**src/rtl/mips_pkg.sv**
```systemverilog
// Shared encodings for the multicycle MIPS control path: opcodes, functs,
// FSM states, ALU control codes and datapath mux selects.
package mips_pkg;

    localparam logic [5:0] OP_RTYPE = 6'b000000;
    localparam logic [5:0] OP_LW    = 6'b100011;
    localparam logic [5:0] OP_SW    = 6'b101011;
    localparam logic [5:0] OP_BEQ   = 6'b000100;
    localparam logic [5:0] OP_BNE   = 6'b000101;
    localparam logic [5:0] OP_J     = 6'b000010;
    localparam logic [5:0] OP_ADDI  = 6'b001000;
    localparam logic [5:0] OP_ANDI  = 6'b001100;
    localparam logic [5:0] OP_ORI   = 6'b001101;
    localparam logic [5:0] OP_SLTI  = 6'b001010;

    localparam logic [5:0] FN_ADD = 6'b100000;
    localparam logic [5:0] FN_SUB = 6'b100010;
    localparam logic [5:0] FN_AND = 6'b100100;
    localparam logic [5:0] FN_OR  = 6'b100101;
    localparam logic [5:0] FN_NOR = 6'b100111;
    localparam logic [5:0] FN_SLT = 6'b101010;

    localparam logic [3:0] ALU_AND = 4'b0000;
    localparam logic [3:0] ALU_OR  = 4'b0001;
    localparam logic [3:0] ALU_ADD = 4'b0010;
    localparam logic [3:0] ALU_SUB = 4'b0110;
    localparam logic [3:0] ALU_SLT = 4'b0111;
    localparam logic [3:0] ALU_NOR = 4'b1100;

    localparam logic [1:0] SRCB_REG    = 2'b00;
    localparam logic [1:0] SRCB_FOUR   = 2'b01;
    localparam logic [1:0] SRCB_IMM    = 2'b10;
    localparam logic [1:0] SRCB_BRANCH = 2'b11;

    localparam logic [1:0] PCSRC_ALU    = 2'b00;
    localparam logic [1:0] PCSRC_ALUOUT = 2'b01;
    localparam logic [1:0] PCSRC_JUMP   = 2'b10;

    typedef enum logic [3:0] {
        S_FETCH    = 4'd0,
        S_DECODE   = 4'd1,
        S_MEM_ADDR = 4'd2,
        S_MEM_RD   = 4'd3,
        S_MEM_WB   = 4'd4,
        S_MEM_WR   = 4'd5,
        S_R_EXEC   = 4'd6,
        S_R_WB     = 4'd7,
        S_BRANCH   = 4'd8,
        S_JUMP     = 4'd9,
        S_I_EXEC   = 4'd10,
        S_I_WB     = 4'd11,
        S_TRAP     = 4'd12
    } state_t;

    typedef enum logic [1:0] {
        ALU_MODE_ADD   = 2'd0,
        ALU_MODE_SUB   = 2'd1,
        ALU_MODE_FUNCT = 2'd2,
        ALU_MODE_IMM   = 2'd3
    } alu_mode_t;

    // State entered after DECODE; unknown opcodes trap or fall back to FETCH.
    function automatic state_t decode_target(input logic [5:0] op, input logic trap_en);
        state_t s;
        case (op)
            OP_RTYPE:                            s = S_R_EXEC;
            OP_LW, OP_SW:                        s = S_MEM_ADDR;
            OP_BEQ, OP_BNE:                      s = S_BRANCH;
            OP_J:                                s = S_JUMP;
            OP_ADDI, OP_ANDI, OP_ORI, OP_SLTI:   s = S_I_EXEC;
            default:                             s = trap_en ? S_TRAP : S_FETCH;
        endcase
        return s;
    endfunction

endpackage

```
**src/rtl/mips_alu_decoder.sv**
```systemverilog
// Combinational ALU control: fixed add/sub, or derived from funct (R-type)
// or from opcode (immediate arithmetic/logic).
module mips_alu_decoder
    import mips_pkg::*;
(
    input  alu_mode_t   mode,
    input  logic [5:0]  opcode,
    input  logic [5:0]  funct,
    output logic [3:0]  alu_ctrl
);

    always_comb begin
        alu_ctrl = ALU_ADD;
        case (mode)
            ALU_MODE_ADD: alu_ctrl = ALU_ADD;
            ALU_MODE_SUB: alu_ctrl = ALU_SUB;
            ALU_MODE_FUNCT: begin
                case (funct)
                    FN_ADD:  alu_ctrl = ALU_ADD;
                    FN_SUB:  alu_ctrl = ALU_SUB;
                    FN_AND:  alu_ctrl = ALU_AND;
                    FN_OR:   alu_ctrl = ALU_OR;
                    FN_NOR:  alu_ctrl = ALU_NOR;
                    FN_SLT:  alu_ctrl = ALU_SLT;
                    default: alu_ctrl = ALU_ADD;
                endcase
            end
            ALU_MODE_IMM: begin
                case (opcode)
                    OP_ANDI: alu_ctrl = ALU_AND;
                    OP_ORI:  alu_ctrl = ALU_OR;
                    OP_SLTI: alu_ctrl = ALU_SLT;
                    default: alu_ctrl = ALU_ADD;
                endcase
            end
            default: alu_ctrl = ALU_ADD;
        endcase
    end

endmodule

```
**src/rtl/mips_mc_control.sv**
```systemverilog
// Multicycle MIPS control FSM: sequences fetch/decode/execute/memory/writeback
// and drives every datapath select and write enable, stalling on mem_ready.
module mips_mc_control
    import mips_pkg::*;
#(
    parameter bit ILLEGAL_TRAP = 1'b1
)
(
    input  logic        clk,
    input  logic        reset,
    input  logic [5:0]  opcode,
    input  logic [5:0]  funct,
    input  logic        zero,
    input  logic        mem_ready,
    output logic        pc_write,
    output logic        i_or_d,
    output logic        mem_read,
    output logic        mem_write,
    output logic        ir_write,
    output logic        reg_dst,
    output logic        mem_to_reg,
    output logic        reg_write,
    output logic        alu_src_a,
    output logic [1:0]  alu_src_b,
    output logic [3:0]  alu_ctrl,
    output logic [1:0]  pc_source,
    output logic        illegal,
    output logic [31:0] instr_count,
    output logic [3:0]  state_dbg
);

    state_t      state;
    state_t      state_next;
    alu_mode_t   alu_mode;
    logic        alu_en;
    logic [3:0]  dec_ctrl;
    logic        illegal_q;
    logic [31:0] count_q;

    mips_alu_decoder u_alu_dec (
        .mode     (alu_mode),
        .opcode   (opcode),
        .funct    (funct),
        .alu_ctrl (dec_ctrl)
    );

    always_comb begin
        state_next = state;
        case (state)
            S_FETCH:    if (mem_ready) state_next = S_DECODE;
            S_DECODE:   state_next = decode_target(opcode, ILLEGAL_TRAP);
            S_MEM_ADDR: state_next = (opcode == OP_SW) ? S_MEM_WR : S_MEM_RD;
            S_MEM_RD:   if (mem_ready) state_next = S_MEM_WB;
            S_MEM_WB:   state_next = S_FETCH;
            S_MEM_WR:   if (mem_ready) state_next = S_FETCH;
            S_R_EXEC:   state_next = S_R_WB;
            S_R_WB:     state_next = S_FETCH;
            S_BRANCH:   state_next = S_FETCH;
            S_JUMP:     state_next = S_FETCH;
            S_I_EXEC:   state_next = S_I_WB;
            S_I_WB:     state_next = S_FETCH;
            S_TRAP:     state_next = S_TRAP;
            default:    state_next = S_FETCH;
        endcase
    end

    always_ff @(posedge clk) begin
        if (reset) begin
            state     <= S_FETCH;
            count_q   <= 32'd0;
            illegal_q <= 1'b0;
        end else begin
            state <= state_next;
            if (state == S_FETCH && mem_ready)
                count_q <= count_q + 32'd1;
            if (state_next == S_TRAP)
                illegal_q <= 1'b1;
        end
    end

    always_comb begin
        pc_write   = 1'b0;
        i_or_d     = 1'b0;
        mem_read   = 1'b0;
        mem_write  = 1'b0;
        ir_write   = 1'b0;
        reg_dst    = 1'b0;
        mem_to_reg = 1'b0;
        reg_write  = 1'b0;
        alu_src_a  = 1'b0;
        alu_src_b  = SRCB_REG;
        pc_source  = PCSRC_ALU;
        alu_mode   = ALU_MODE_ADD;
        alu_en     = 1'b0;
        case (state)
            S_FETCH: begin
                mem_read  = 1'b1;
                alu_src_b = SRCB_FOUR;
                alu_en    = 1'b1;
                pc_write  = mem_ready;
                ir_write  = mem_ready;
            end
            S_DECODE: begin
                alu_src_b = SRCB_BRANCH;
                alu_en    = 1'b1;
            end
            S_MEM_ADDR: begin
                alu_src_a = 1'b1;
                alu_src_b = SRCB_IMM;
                alu_en    = 1'b1;
            end
            S_MEM_RD: begin
                mem_read = 1'b1;
                i_or_d   = 1'b1;
            end
            S_MEM_WB: begin
                reg_write  = 1'b1;
                mem_to_reg = 1'b1;
            end
            S_MEM_WR: begin
                mem_write = 1'b1;
                i_or_d    = 1'b1;
            end
            S_R_EXEC: begin
                alu_src_a = 1'b1;
                alu_mode  = ALU_MODE_FUNCT;
                alu_en    = 1'b1;
            end
            S_R_WB: begin
                reg_write = 1'b1;
                reg_dst   = 1'b1;
            end
            S_BRANCH: begin
                alu_src_a = 1'b1;
                alu_mode  = ALU_MODE_SUB;
                alu_en    = 1'b1;
                pc_source = PCSRC_ALUOUT;
                pc_write  = (opcode == OP_BNE) ? ~zero : zero;
            end
            S_JUMP: begin
                pc_source = PCSRC_JUMP;
                pc_write  = 1'b1;
            end
            S_I_EXEC: begin
                alu_src_a = 1'b1;
                alu_src_b = SRCB_IMM;
                alu_mode  = ALU_MODE_IMM;
                alu_en    = 1'b1;
            end
            S_I_WB: begin
                reg_write = 1'b1;
            end
            default: ;
        endcase
        // Reset abandons the instruction in flight: no write or request escapes.
        if (reset) begin
            pc_write  = 1'b0;
            mem_read  = 1'b0;
            mem_write = 1'b0;
            ir_write  = 1'b0;
            reg_write = 1'b0;
        end
    end

    assign alu_ctrl    = alu_en ? dec_ctrl : 4'b0000;
    assign illegal     = illegal_q;
    assign instr_count = count_q;
    assign state_dbg   = state;

endmodule

```
**config.mk**
```make
export PLATFORM = asap7
export DESIGN_NAME = mips_mc_control
export DESIGN_NICKNAME = d
export VERILOG_FILES = /design/src/rtl/mips_pkg.sv /design/src/rtl/mips_alu_decoder.sv /design/src/rtl/mips_mc_control.sv
export SDC_FILE = /design/constraint.sdc
export NUM_CORES = 1
export LEC_CHECK = 0
export BUFFER_PORTS_ARGS = -buffer_cell BUFx2_ASAP7_75t_R
export CAP_MARGIN = 0
export CORE_UTILIZATION = 54
export CORNER = WC
export DETAILED_ROUTE_END_ITERATION = 10
export GPL_ROUTABILITY_DRIVEN = 0
export PLACE_DENSITY = 0.82
export RECOVER_POWER = 25
export SYNTH_ARGS = -nofsm -noshare
export SYNTH_HDL_FRONTEND = slang
export SYNTH_SLANG_ARGS = --single-unit
export TNS_END_PERCENT = 30
```
**constraint.sdc**
```tcl
# times in ps, capacitances in fF
create_clock -name clk -period 517 [get_ports clk]
set_input_delay 51.7 -clock clk [delete_from_list [all_inputs] [get_ports clk]]
set_output_delay 51.7 -clock clk [all_outputs]
set_load 1 [all_outputs]
```
* Yosys cells after proc, flatten, opt, wreduce, memory -nomap -nowiden
Cells that the tools add are included.
** Storage, ports and cells
- Word-level logic and storage cells :: 77
- Register bits after elaboration :: 37
** Operators by class
- Reductions and logical operators :: 13
- $add $sub $neg :: 1
- Bitwise operators :: 1
- Muxes and demuxes :: 29
- Equality and inequality tests :: 30
** Operators by type and width (count)
- 6-bit equality test, second input constant :: 7
- 4-bit case mux with 5 select lines :: 2
- 32-bit by 1-bit adder with 32-bit output, second input constant :: 1
- 4-bit case mux with 8 select lines :: 1
- 4-bit equality test, second input constant :: 6
- 6-bit by 4-bit equality test with 1-bit output, second input constant :: 4
- 4-bit by 3-bit equality test with 1-bit output, second input constant :: 4
- 4-bit two-way mux :: 4
- 4-bit case mux with 4 select lines :: 1
- 1-bit two-way mux :: 15
- 6-bit by 3-bit equality test with 1-bit output, second input constant :: 2
- 2-bit case mux with 3 select lines :: 2
- 2-bit OR reduction :: 5
- 3-bit case mux with 3 select lines :: 1
- 4-bit by 2-bit equality test with 1-bit output, second input constant :: 2
- 4-bit OR reduction :: 2
- 6-bit by 2-bit equality test with 1-bit output, second input constant :: 1
- 6-bit zero test :: 1
- 6-bit OR reduction :: 1
- 2-bit equality test, second input constant :: 2
- 4-bit by 1-bit equality test with 1-bit output, second input constant :: 1
- 4-bit zero test :: 1
- 2-bit case mux with 2 select lines :: 1
- 3-bit two-way mux :: 1
- other kinds (6) :: 6

* Longest topological paths before layout
Gate-level depths: netlist (run 1).
- Depth in word-level cells :: 5
- Mapped depth :: 8

* By module
A second synthesis (run 1) with hierarchy kept.
** Second synthesis, totals
- Cells, all modules :: 336
- Area total of the unflattened synthesis :: 38.637 sq um
** Modules (own cells, without submodules)
- mips_mc_control :: times used 1, area an instance 36.115 sq um, cells each 306, sequential area each 10.789 sq um
- mips_alu_decoder :: times used 1, area an instance 2.522 sq um, cells each 30, sequential area each 0.000 sq um

* Worst setup path after synthesis (run 1)
Ideal clock, no wire load.
- Path type :: reg2reg
- Start point :: register count_q[3] (netlist: instr_count[3])
- End point :: register count_q[21] (netlist: instr_count[21])
- Required time :: 490.2 ps
- Arrival time :: 460.2 ps
- Setup time :: 26.8 ps
- Period minus slack after synthesis :: 487.0 ps
- Path buffers :: 3
- Path slack :: 30.0 ps
- Cell stages (with the launch flop) :: 9
- Cell sequence :: DFFHQNx1 OR4x2 OR3x1 BUFx6f OR5x1 BUFx6f OAI21x1 OA211x2 BUFx6f
** On the way
- Cells in the longest elaborated chain, start to end :: 1
** Ends and longest elaborated chain
- start, declared :: line mips_mc_control.sv:38 : logic [31:0] count_q;
- start signal, assigned :: line mips_mc_control.sv:75 : count_q <= count_q + 32'd1;
- 32-bit by 1-bit adder with 32-bit output :: line mips_mc_control.sv:75
No other way between the ends.
A chain may end at the register's enable or synchronous reset.

* Worst setup path in the final report (run 1)
- Start point :: register state[2] (netlist: state_dbg[2])
- End point :: output port alu_ctrl[1]
** On the way
- Cells in the longest elaborated chain, start to end :: 5
- Elaborated cells between the ends (all ways) :: 15
- Those cells by class :: eq/ne: 8; mux: 4; reduce/logical: 3
** Ends and longest elaborated chain
- start, declared :: line mips_mc_control.sv:32 : state_t state;
- start signal, assigned :: line mips_mc_control.sv:73 : state <= state_next;
- 4-bit equality test / 4-bit by 3-bit equality test with 1-bit output (equally long branches) :: line mips_mc_control.sv:95 : case (state)
- 2-bit case mux with 3 select lines :: line mips_mc_control.sv:95
- 2-bit equality test (tied with other cells) :: line mips_alu_decoder.sv:14 : case (mode)
- 4-bit case mux with 4 select lines :: line mips_alu_decoder.sv:14
- 4-bit two-way mux * :: line mips_mc_control.sv:165 : assign alu_ctrl = alu_en ? dec_ctrl : 4'b0000;
- end, declared :: line mips_mc_control.sv:25 : output logic [3:0] alu_ctrl,
Mark *: on every way between the ends. The rest lies on a longest branch, timed or not.

==> run metrics, run 1 <==
drt total wl between 600 and 700 µm; Final min period ~500 ps; Seq cells post-synth 37; post-synth top area share 0.311; IO Count 70; Sequential Area around 11 µm²; Final Hold Viols 0; Root Buffer BUFx2; grt total ovfl 0; Setup WS pre-CTS between 40 and 50 ps; WP data required 465 ps; Rel. slew slack 0.401; Cell Pwr Density approximately 3100 nW/µm²; Fin Hold WS 14.8 ps; chip height between 10 and 15 µm; post-synth cell types 32; Post-Syn Nets ~310; Final ANT Viol Nets 0; chip width about 10 µm; reg2reg end instr_count[22]; Initial Util 0.555; setup TNS 0 ps; Residual DRC 0; VDD IR-drop max about 1 mV; largest cells by area after synthesis DFFHQNx1 31%, XNOR2x2 7.4%, AND2x2 7.3%, AND3x1 6.5%, INVx1 6.3%; first-pass iteration count of the detailed router 4; yosys warns 1; fraction of layout cells with a size suffix above 1 0.477; CTS tree done; CTS buffer count 5; DR vias 2825; Final period util 0.963; Hold Path Class input port to flop; mean post-synth cell area about 0.12 µm²; Slew @ Worst Pin approximately 190 ps; Endpoint, Worst Hold state_dbg[1]; Post-Syn Area between 30 and 40 µm²; area of the multi-input gates about 20 µm²; crit end category primary output; Layout Area Growth over Synthesis 19.5%; wire length per cell roughly 1.6 µm; maximum number of pins on one net before global-route repair 40; nets approximately 380; clk_skew just under 9 ps; Final Setup Violations 0; worst r2r src instr_count[4]; Inserted Diodes 0; Worst setup SP type flop; Starting DRT DRC Count between 70 and 80; Yosys top cell by area DFFHQNx1; Mapped Cells 298; global-route wire length before repair ~1200 µm; max-cap check violation count 0; r2r setup slk 29 ps; Max Transition Viols Final 0; Cells on Worst Hold Path 3; Reg clk slew, reported paths about 54 ps; most frequent cells in the layout 83 x BUFx2, 46 x INVx1, 37 x DFFHQNx1; RSZ-0062 raised after global routing no; worst-path fanout max 10; Placement Cell Area about 41 µm²; P_leak 606 nW; sequential cell area fraction in the yosys report 0.311; commonest non-fill, non-tap cell in the layout BUFx2; Hold Crit Start reset; crit path DAT about 450 ps; Placeable Area 62.6 µm²; status finished, final reports clean; fin util 0.664; Final Cell Area 41.5 µm²; vias in the first global route 2694; worst-case reg-to-reg path depth 5; Die ar. between 100 and 150 µm²; cell row count 29; CTS Buffer Depth 2; CTS H-tree depth 2; IO Port Bufs 69; worst setup path class flop to primary output; FILL cells 355; Max Clk Rate 2010 MHz; final setup margin around 19 ps; global-route usage over all layers 0.0874; CTS Sinks 37; Final HPWL DP 541 µm; DR vias/cell 6.62; clock latency on the worst-skew pair just under 80 ps
==> report_power, final <==
part / switching [mW] / internal [mW] / total, mW
Clock: 0.0217 / 0.0126 / 0.0342
Sequential: 0.000809 / 0.0679 / 0.0688
Combinational: 0.0135 / 0.0134 / 0.0274
==> cell type report <==
| cell class | count | area share |
|---|---|---|
| multi-input cells | 195 | 0.489 |
| flip-flops and latches | 37 | 0.260 |
| repair buffers | 79 | 0.141 |
| inverters | 50 | 0.0541 |
| well taps | 58 | 0.0407 |
| clock buffers | 7 | 0.0133 |
| clock inverters | 1 | 0.00176 |
==> metal layers <==
metal,routed length [µm],vias to the layer above,GRT usage
M1,-,1144,-
M2,250,1467,0.186
M3,316,173,0.168
M4,81,41,0.0404
M5,33,0,0.0336
M6,0,0,0
M7,0,-,0
==> worst max-delay path by stage <==
stage	start	end	slack [ps]	cells after the start
6_report	state_dbg[2]	alu_ctrl[1]	19	7
5_1_grt	state_dbg[2]	alu_ctrl[1]	2	7
4_1_cts	state_dbg[1]	alu_ctrl[1]	7	6
3_5_place_dp	instr_count[4]	instr_count[22]	42	5
3_3_place_gp	instr_count[4]	instr_count[22]	48	5
2_1_floorplan	instr_count[3]	instr_count[21]	30	8
==> cell usage after synthesis (all sizes together) <==
cell type	number
AND2	29
AND3	27
AND4	3
AND5	3
AO21	9
AO22	1
AO221	1
AO32	3
AOI21	2
BUF	16
DFFHQN	37
INV	50
NAND2	13
NAND3	2
NOR2	7
OA21	7
OA211	6
OA22	1
OA33	1
OAI21	7
OR2	11
OR3	19
OR4	13
OR5	11
XNOR2	17
XOR2	2
==> worst max-delay path: stages, from the launching register on <==
cell and delay (ps):
DFFHQNx1 99, BUFx6f 43, INVx2 21, AND2x2 40, AND4x2 64, NAND3x1 19
OA211x2 48, BUFx2 33
==> state kept, by name, indices dropped and copies added, names as in the netlist <==
register and flops:
illegal 1, instr_count 32, state_dbg 4
==> cell families (layout without fill, tap and decap cells) <==
| logic type | after synthesis | after routing | synth area share |
|---|---|---|---|
| DFF | 37 | 37 | 0.311 |
| and+or+nand+nor | 138 | 138 | 0.376 |
| xor gates and xnor gates | 19 | 19 | 0.0881 |
| buffers and inverters | 66 | 137 | 0.105 |
| AOI/OAI and AO/OA | 38 | 38 | 0.120 |
==> what timing repair did <==
action                                  CTS  global route
resized for setup                         2             5
endpoints found under the setup margin    3             5
setup buffers                             2             0
hold buffers                              1             0
hold endpoints to repair                  1             0
==> stage by stage <==
| step | instances | power [mW] |
|---|---|---|
| 3_3_place_gp | 416 | 0.0981 |
| 4_1_cts | 427 | 0.131 |
| 5_1_grt | 427 | 0.135 |
| 6_report | 427 | 0.130 |
| 2_1_floorplan | 298 | 0.0905 |
| 3_5_place_dp | 416 | 0.0983 |
(Power assumes the default switching activity.)
==> run 2: changes to the inputs <==
--- a/config.mk
+++ b/config.mk
@@ -9,3 +9,6 @@
 export CAP_MARGIN = 0
-export CORE_UTILIZATION = 54
+export CELL_PAD_IN_SITES_DETAIL_PLACEMENT = 1
+export CELL_PAD_IN_SITES_GLOBAL_PLACEMENT = 2
+export CORE_MARGIN = 1.2
+export CORE_UTILIZATION = 33
 export CORNER = WC
==> constraint.sdc (replaced) <==
# times in ps, capacitances in fF
create_clock -name clk -period 517 [get_ports clk]
set_input_delay 103.4 -clock clk [delete_from_list [all_inputs] [get_ports clk]]
set_output_delay 103.4 -clock clk [all_outputs]
set_load 1 [all_outputs]
==> run metrics, run 2 (same netlist as run 1, synthesis figures left out) <==
Fin Hold WS 43.8 ps; Internal ~0.096 mW; CTS H-tree depth 2; crit end category primary output; global-route usage over all layers 0.0632; maximum number of pins on one net before global-route repair 26; wire length per cell approximately 1.8 µm; DR vias/cell approximately 6.2; Max Clk Rate between 1500 and 2000 MHz; DR top layer M5; M3 wire length ~400 µm; clk_skew 6.33 ps; VDD IR-drop max about 1.3 mV; fraction of layout cells with a size suffix above 1 0.508; vias in the first global route a little under 3000; WP data required slightly above 400 ps; chip height roughly 13 µm; cell row count 37; Die ar. around 160 µm²; Reg clk slew, reported paths 49 ps; CTS Buffer Depth 2; nets 401; grt total ovfl 0; Rel. slew slack 0.521; most frequent cells in the layout 93 x BUFx2, 46 x INVx1, 37 x DFFHQNx1; Final Setup Violations 2; Cell Pwr Density just over 3000 nW/µm²; Initial Util 0.341; Final Hold Viols 0; FILL cells about 730; status finished, violations left; Clock power frac 0.246; fin util 0.429; Hold Crit Start reset; clock latency on the worst-skew pair 78 ps; Final HPWL DP roughly 670 µm; RSZ-0062 raised after global routing yes; switching pwr roughly 0.036 mW; Logic pwr share 0.234; crit path DAT between 400 and 500 ps; Endpoint, Worst Hold state_dbg[1]; Max Transition Viols Final 0; Placeable Area between 100 and 150 µm²; hold buffer count at cts 0; worst r2r src state_dbg[3]; Root Buffer BUFx2; Final ANT Viol Nets 0; IO Count 70; M2 wire length roughly 340 µm; max-cap check violation count 0; CTS tree done; Hold Path Class input port to flop; worst setup path class flop to primary output; r2r setup slk about 15 ps; P_leak between 600 and 700 nW; Starting DRT DRC Count between 50 and 60; Sequential Area around 11 µm²; Layout Area Growth over Synthesis 25.8%; CTS buffer count 5; chip width about 13 µm; max FFs per register 32; Inserted Diodes 0; failing checks setup timing; drt total wl just over 800 µm; commonest non-fill, non-tap cell in the layout BUFx2; worst-path fanout max 4; CTS Sinks 37; DR vias about 2900; reg2reg end instr_count[22]; Worst setup SP type flop; first-pass iteration count of the detailed router 2; Residual DRC 0; area of the multi-input gates between 20 and 25 µm²; worst-case reg-to-reg path depth 7; Final min period between 500 and 600 ps; Cells on Worst Hold Path 2; Final period util 1.02; part of the power in registers 0.520; Slew @ Worst Pin around 150 ps; IO Port Bufs 69; Switching Fraction 0.273; final setup margin -11.9 ps; routed wl M4 a little over 70 µm; global-route wire length before repair ~1400 µm
run 2: cell count changes in the layout (fill, tap and decap cells not counted), sizes merged:
cell,delta
BUF,+18
INV,-1
run 2: critical path, cell delays in order (launching register included):
cell      delay (ps)
DFFHQNx1          93
BUFx3             41
OR2x2             35
OA211x2           54
OR2x2             40
OA211x2           54
BUFx3             30
run 2: metrics by stage:
stage                     setup WS (ps)  std cells  total power [mW]  cell area (µm²)  setup TNS [ps]
after global placement             34.5        441            0.0995             41.7               0
after global routing              -25.2        460             0.137             43.7           -87.5
after detailed placement           31.0        441            0.0996             41.7               0
after floorplan                    30.0        298            0.0905             34.7               0
after CTS                         -11.2        458             0.133             43.3           -15.7
final                             -11.9        460             0.133             43.7           -14.9
run 2: worst max-delay path by stage:
stage                 endpoint            from  slack (ps)  depth (start not counted)
5_1_grt            alu_ctrl[1]    state_dbg[3]         -25                          6
2_1_floorplan  instr_count[21]  instr_count[3]          30                          8
3_3_place_gp          pc_write       opcode[4]          34                          7
6_report           alu_ctrl[1]    state_dbg[3]         -12                          6
3_5_place_dp   instr_count[22]       mem_ready          31                          6
4_1_cts            alu_ctrl[1]    state_dbg[3]         -11                          6
run 2: timing repair:
| action | CTS | global route |
|---|---|---|
| setup buffers | 9 | 2 |
| cloned | 0 | 0 |
| endpoints found under the setup margin | 7 | 8 |
| resized for setup | 10 | 9 |
| pin swaps | 4 | 3 |
run 2: power by group through the flow:
stage | Sequential (mW) | Clock (mW) | Combinational, mW
2_1_floorplan | 0.0721 | 0 | 0.0184
3_3_place_gp | 0.0722 | 0 | 0.0274
3_5_place_dp | 0.0722 | 0 | 0.0274
4_1_cts | 0.0689 | 0.0334 | 0.0303
5_1_grt | 0.0690 | 0.0353 | 0.0327
6_report | 0.0689 | 0.0327 | 0.0310
run 2: area by class of cell:
class	count	share of cell area
tap	74	0.0494
sequential	37	0.247
inverter	50	0.0514
timing repair buffer	96	0.166
multi-input combinational	195	0.472
clock buffer	8	0.0133
run 2: layer usage:
metal	vias to the layer above	global-route usage
M1	1177	-
M2	1529	0.136
M3	123	0.127
M4	30	0.0276
M5	0	0.0166
M6	0	0
M7	-	0
==> run 3: changes to the inputs <==
Settings changed: CORE_UTILIZATION 33 to 35, PLACE_DENSITY 0.82 to 0.86.
Clock period 517 ps to 620 ps, I/O delays scaled along.
==> run metrics, run 3 (same netlist as run 1, synthesis figures left out) <==
hold buffer count at cts 0; crit path DAT around 470 ps; most frequent cells in the layout 80 x BUFx2, 49 x INVx1, 36 x DFFHQNx1; Clock power frac 0.285; drt total wl between 700 and 800 µm; Rel. slew slack 0.511; chip width ~12 µm; slowest cell on the critical path DFFHQNx1; Critical path origin state_dbg[3]; cell row count 36; fin util 0.434; max-cap check violation count 0; Switching Fraction 0.277; worst r2r src state_dbg[1]; worst setup path class flop to primary output; Initial Util 0.362; Final ANT Viol Nets 0; maximum number of pins on one net before global-route repair 27; CTS buffer count 5; Hold Path Class input port to flop; WP data required about 500 ps; Final Cell Area between 40 and 50 µm²; total chip power between 0.1 and 0.15 mW; CTS tree done; CP Cell Sequence BUFx2 -> OR2x2 -> OA211x2 -> OR2x2 -> OA211x2 -> BUFx2; Logic pwr share 0.196; crit end category primary output; CTS Sinks 37; Hold Crit Start reset; Worst setup SP type flop; Final HPWL DP ~650 µm; chip height ~12 µm; wire length per cell 1.80 µm; switching pwr 0.0310 mW; Layout Area Growth over Synthesis 20.0%; Final period util 0.963; Max Clk Rate 1670 MHz; IO Count 70; nets 381; Placement Cell Area roughly 41 µm²; Max Transition Viols Final 0; IO Port Bufs 69; FILL cells about 670; Final Setup Violations 0; fraction of layout cells with a size suffix above 1 0.464; Internal around 0.08 mW; DR vias between 2000 and 3000; Final Hold Viols 0; worst-path fanout max 9; M3 usage 0.135; Final min period about 600 ps; busiest grt layer M3; Die ar. 153 µm²; CTS H-tree depth 2; Starting DRT DRC Count between 80 and 90; setup TNS 0 ps; Cell Pwr Density 2690 nW/µm²; max FFs per register 32; first-pass iteration count of the detailed router 2; Reg clk slew, reported paths 57 ps; CTS Buffer Depth 2; global-route wire length before repair approximately 1300 µm; commonest non-fill, non-tap cell in the layout BUFx2; DR vias/cell 6.29; Root Buffer BUFx2; Slew @ Worst Pin roughly 160 ps; clk_skew 8.70 ps; grt M2 use 0.130; part of the power in registers 0.518; RSZ-0062 raised after global routing no; grt total ovfl 0; status finished, final reports clean; Inserted Diodes 0; Residual DRC 0; Placeable Area 96.1 µm²; M4 usage 0.0265; vias in the first global route 2788; P_leak approximately 600 nW; clock latency on the worst-skew pair 81 ps; VDD IR-drop max about 0.90 mV; global-route usage over all layers 0.0644; Worst path max stage delay 112 ps
run 3: cell count changes in the layout (fill, tap and decap cells not counted), sizes merged:
cell	delta
INV	+2
BUF	-22
run 3: layer usage:
layer,wire length (µm),part of all wire
M6,0,0
M2,303,0.38
M7,0,0
M3,384,0.49
M5,32,0.041
M4,68,0.086
run 3: power by group through the flow:
stage                     clock [mW]  combinational [mW]  sequential, mW
final                         0.0320              0.0220          0.0580
after global routing          0.0345              0.0233          0.0582
after CTS                     0.0327              0.0218          0.0583
after detailed placement           0              0.0217          0.0607
after global placement             0              0.0216          0.0607
after floorplan                    0              0.0154          0.0601
run 3: repair_timing:
action	4_1_cts	5_1_grt
resized for setup	1	0
hold endpoints to repair	0	0
setup buffers	0	2
setup endpoints to repair	1	3
run 3: area by class of cell:
cell class	instances	area, µm²	area share
clock inverters	2	0.146	0.00350
well taps	72	2.10	0.0504
clock buffers	6	0.569	0.0136
multi-input cells	195	20.3	0.487
flip-flops and latches	37	10.8	0.259
repair buffers	76	5.55	0.133
inverters	50	2.20	0.0528
run 3: critical path: cells and delay by family, from the launching register on:
family | cells | cell delay (ps)
DFF | 1 | 112
AOI/OAI and AO/OA | 2 | 107
buffers and inverters | 2 | 91
and+or+nand+nor | 2 | 79
run 3: per-stage QoR:
| step | instances | hold WS, ps | worst slack [ps] |
|---|---|---|---|
| floorplan | 298 | 84.0 | 118 |
| global placement | 428 | 90.0 | 97.3 |
| detailed placement | 428 | 93.8 | 95.4 |
| CTS | 436 | 56.6 | 9.20 |
| global route | 438 | 53.1 | 4.22 |
| finish | 438 | 59.9 | 22.9 |
run 3: path summary, 6_finish.rpt:
check	depth (start not counted)	slack, ps	end
max	6	23	alu_ctrl[1]
min	2	60	state_dbg[1]
max reg2reg	6	107	instr_count[22]
min reg2reg	1	91	instr_count[9]
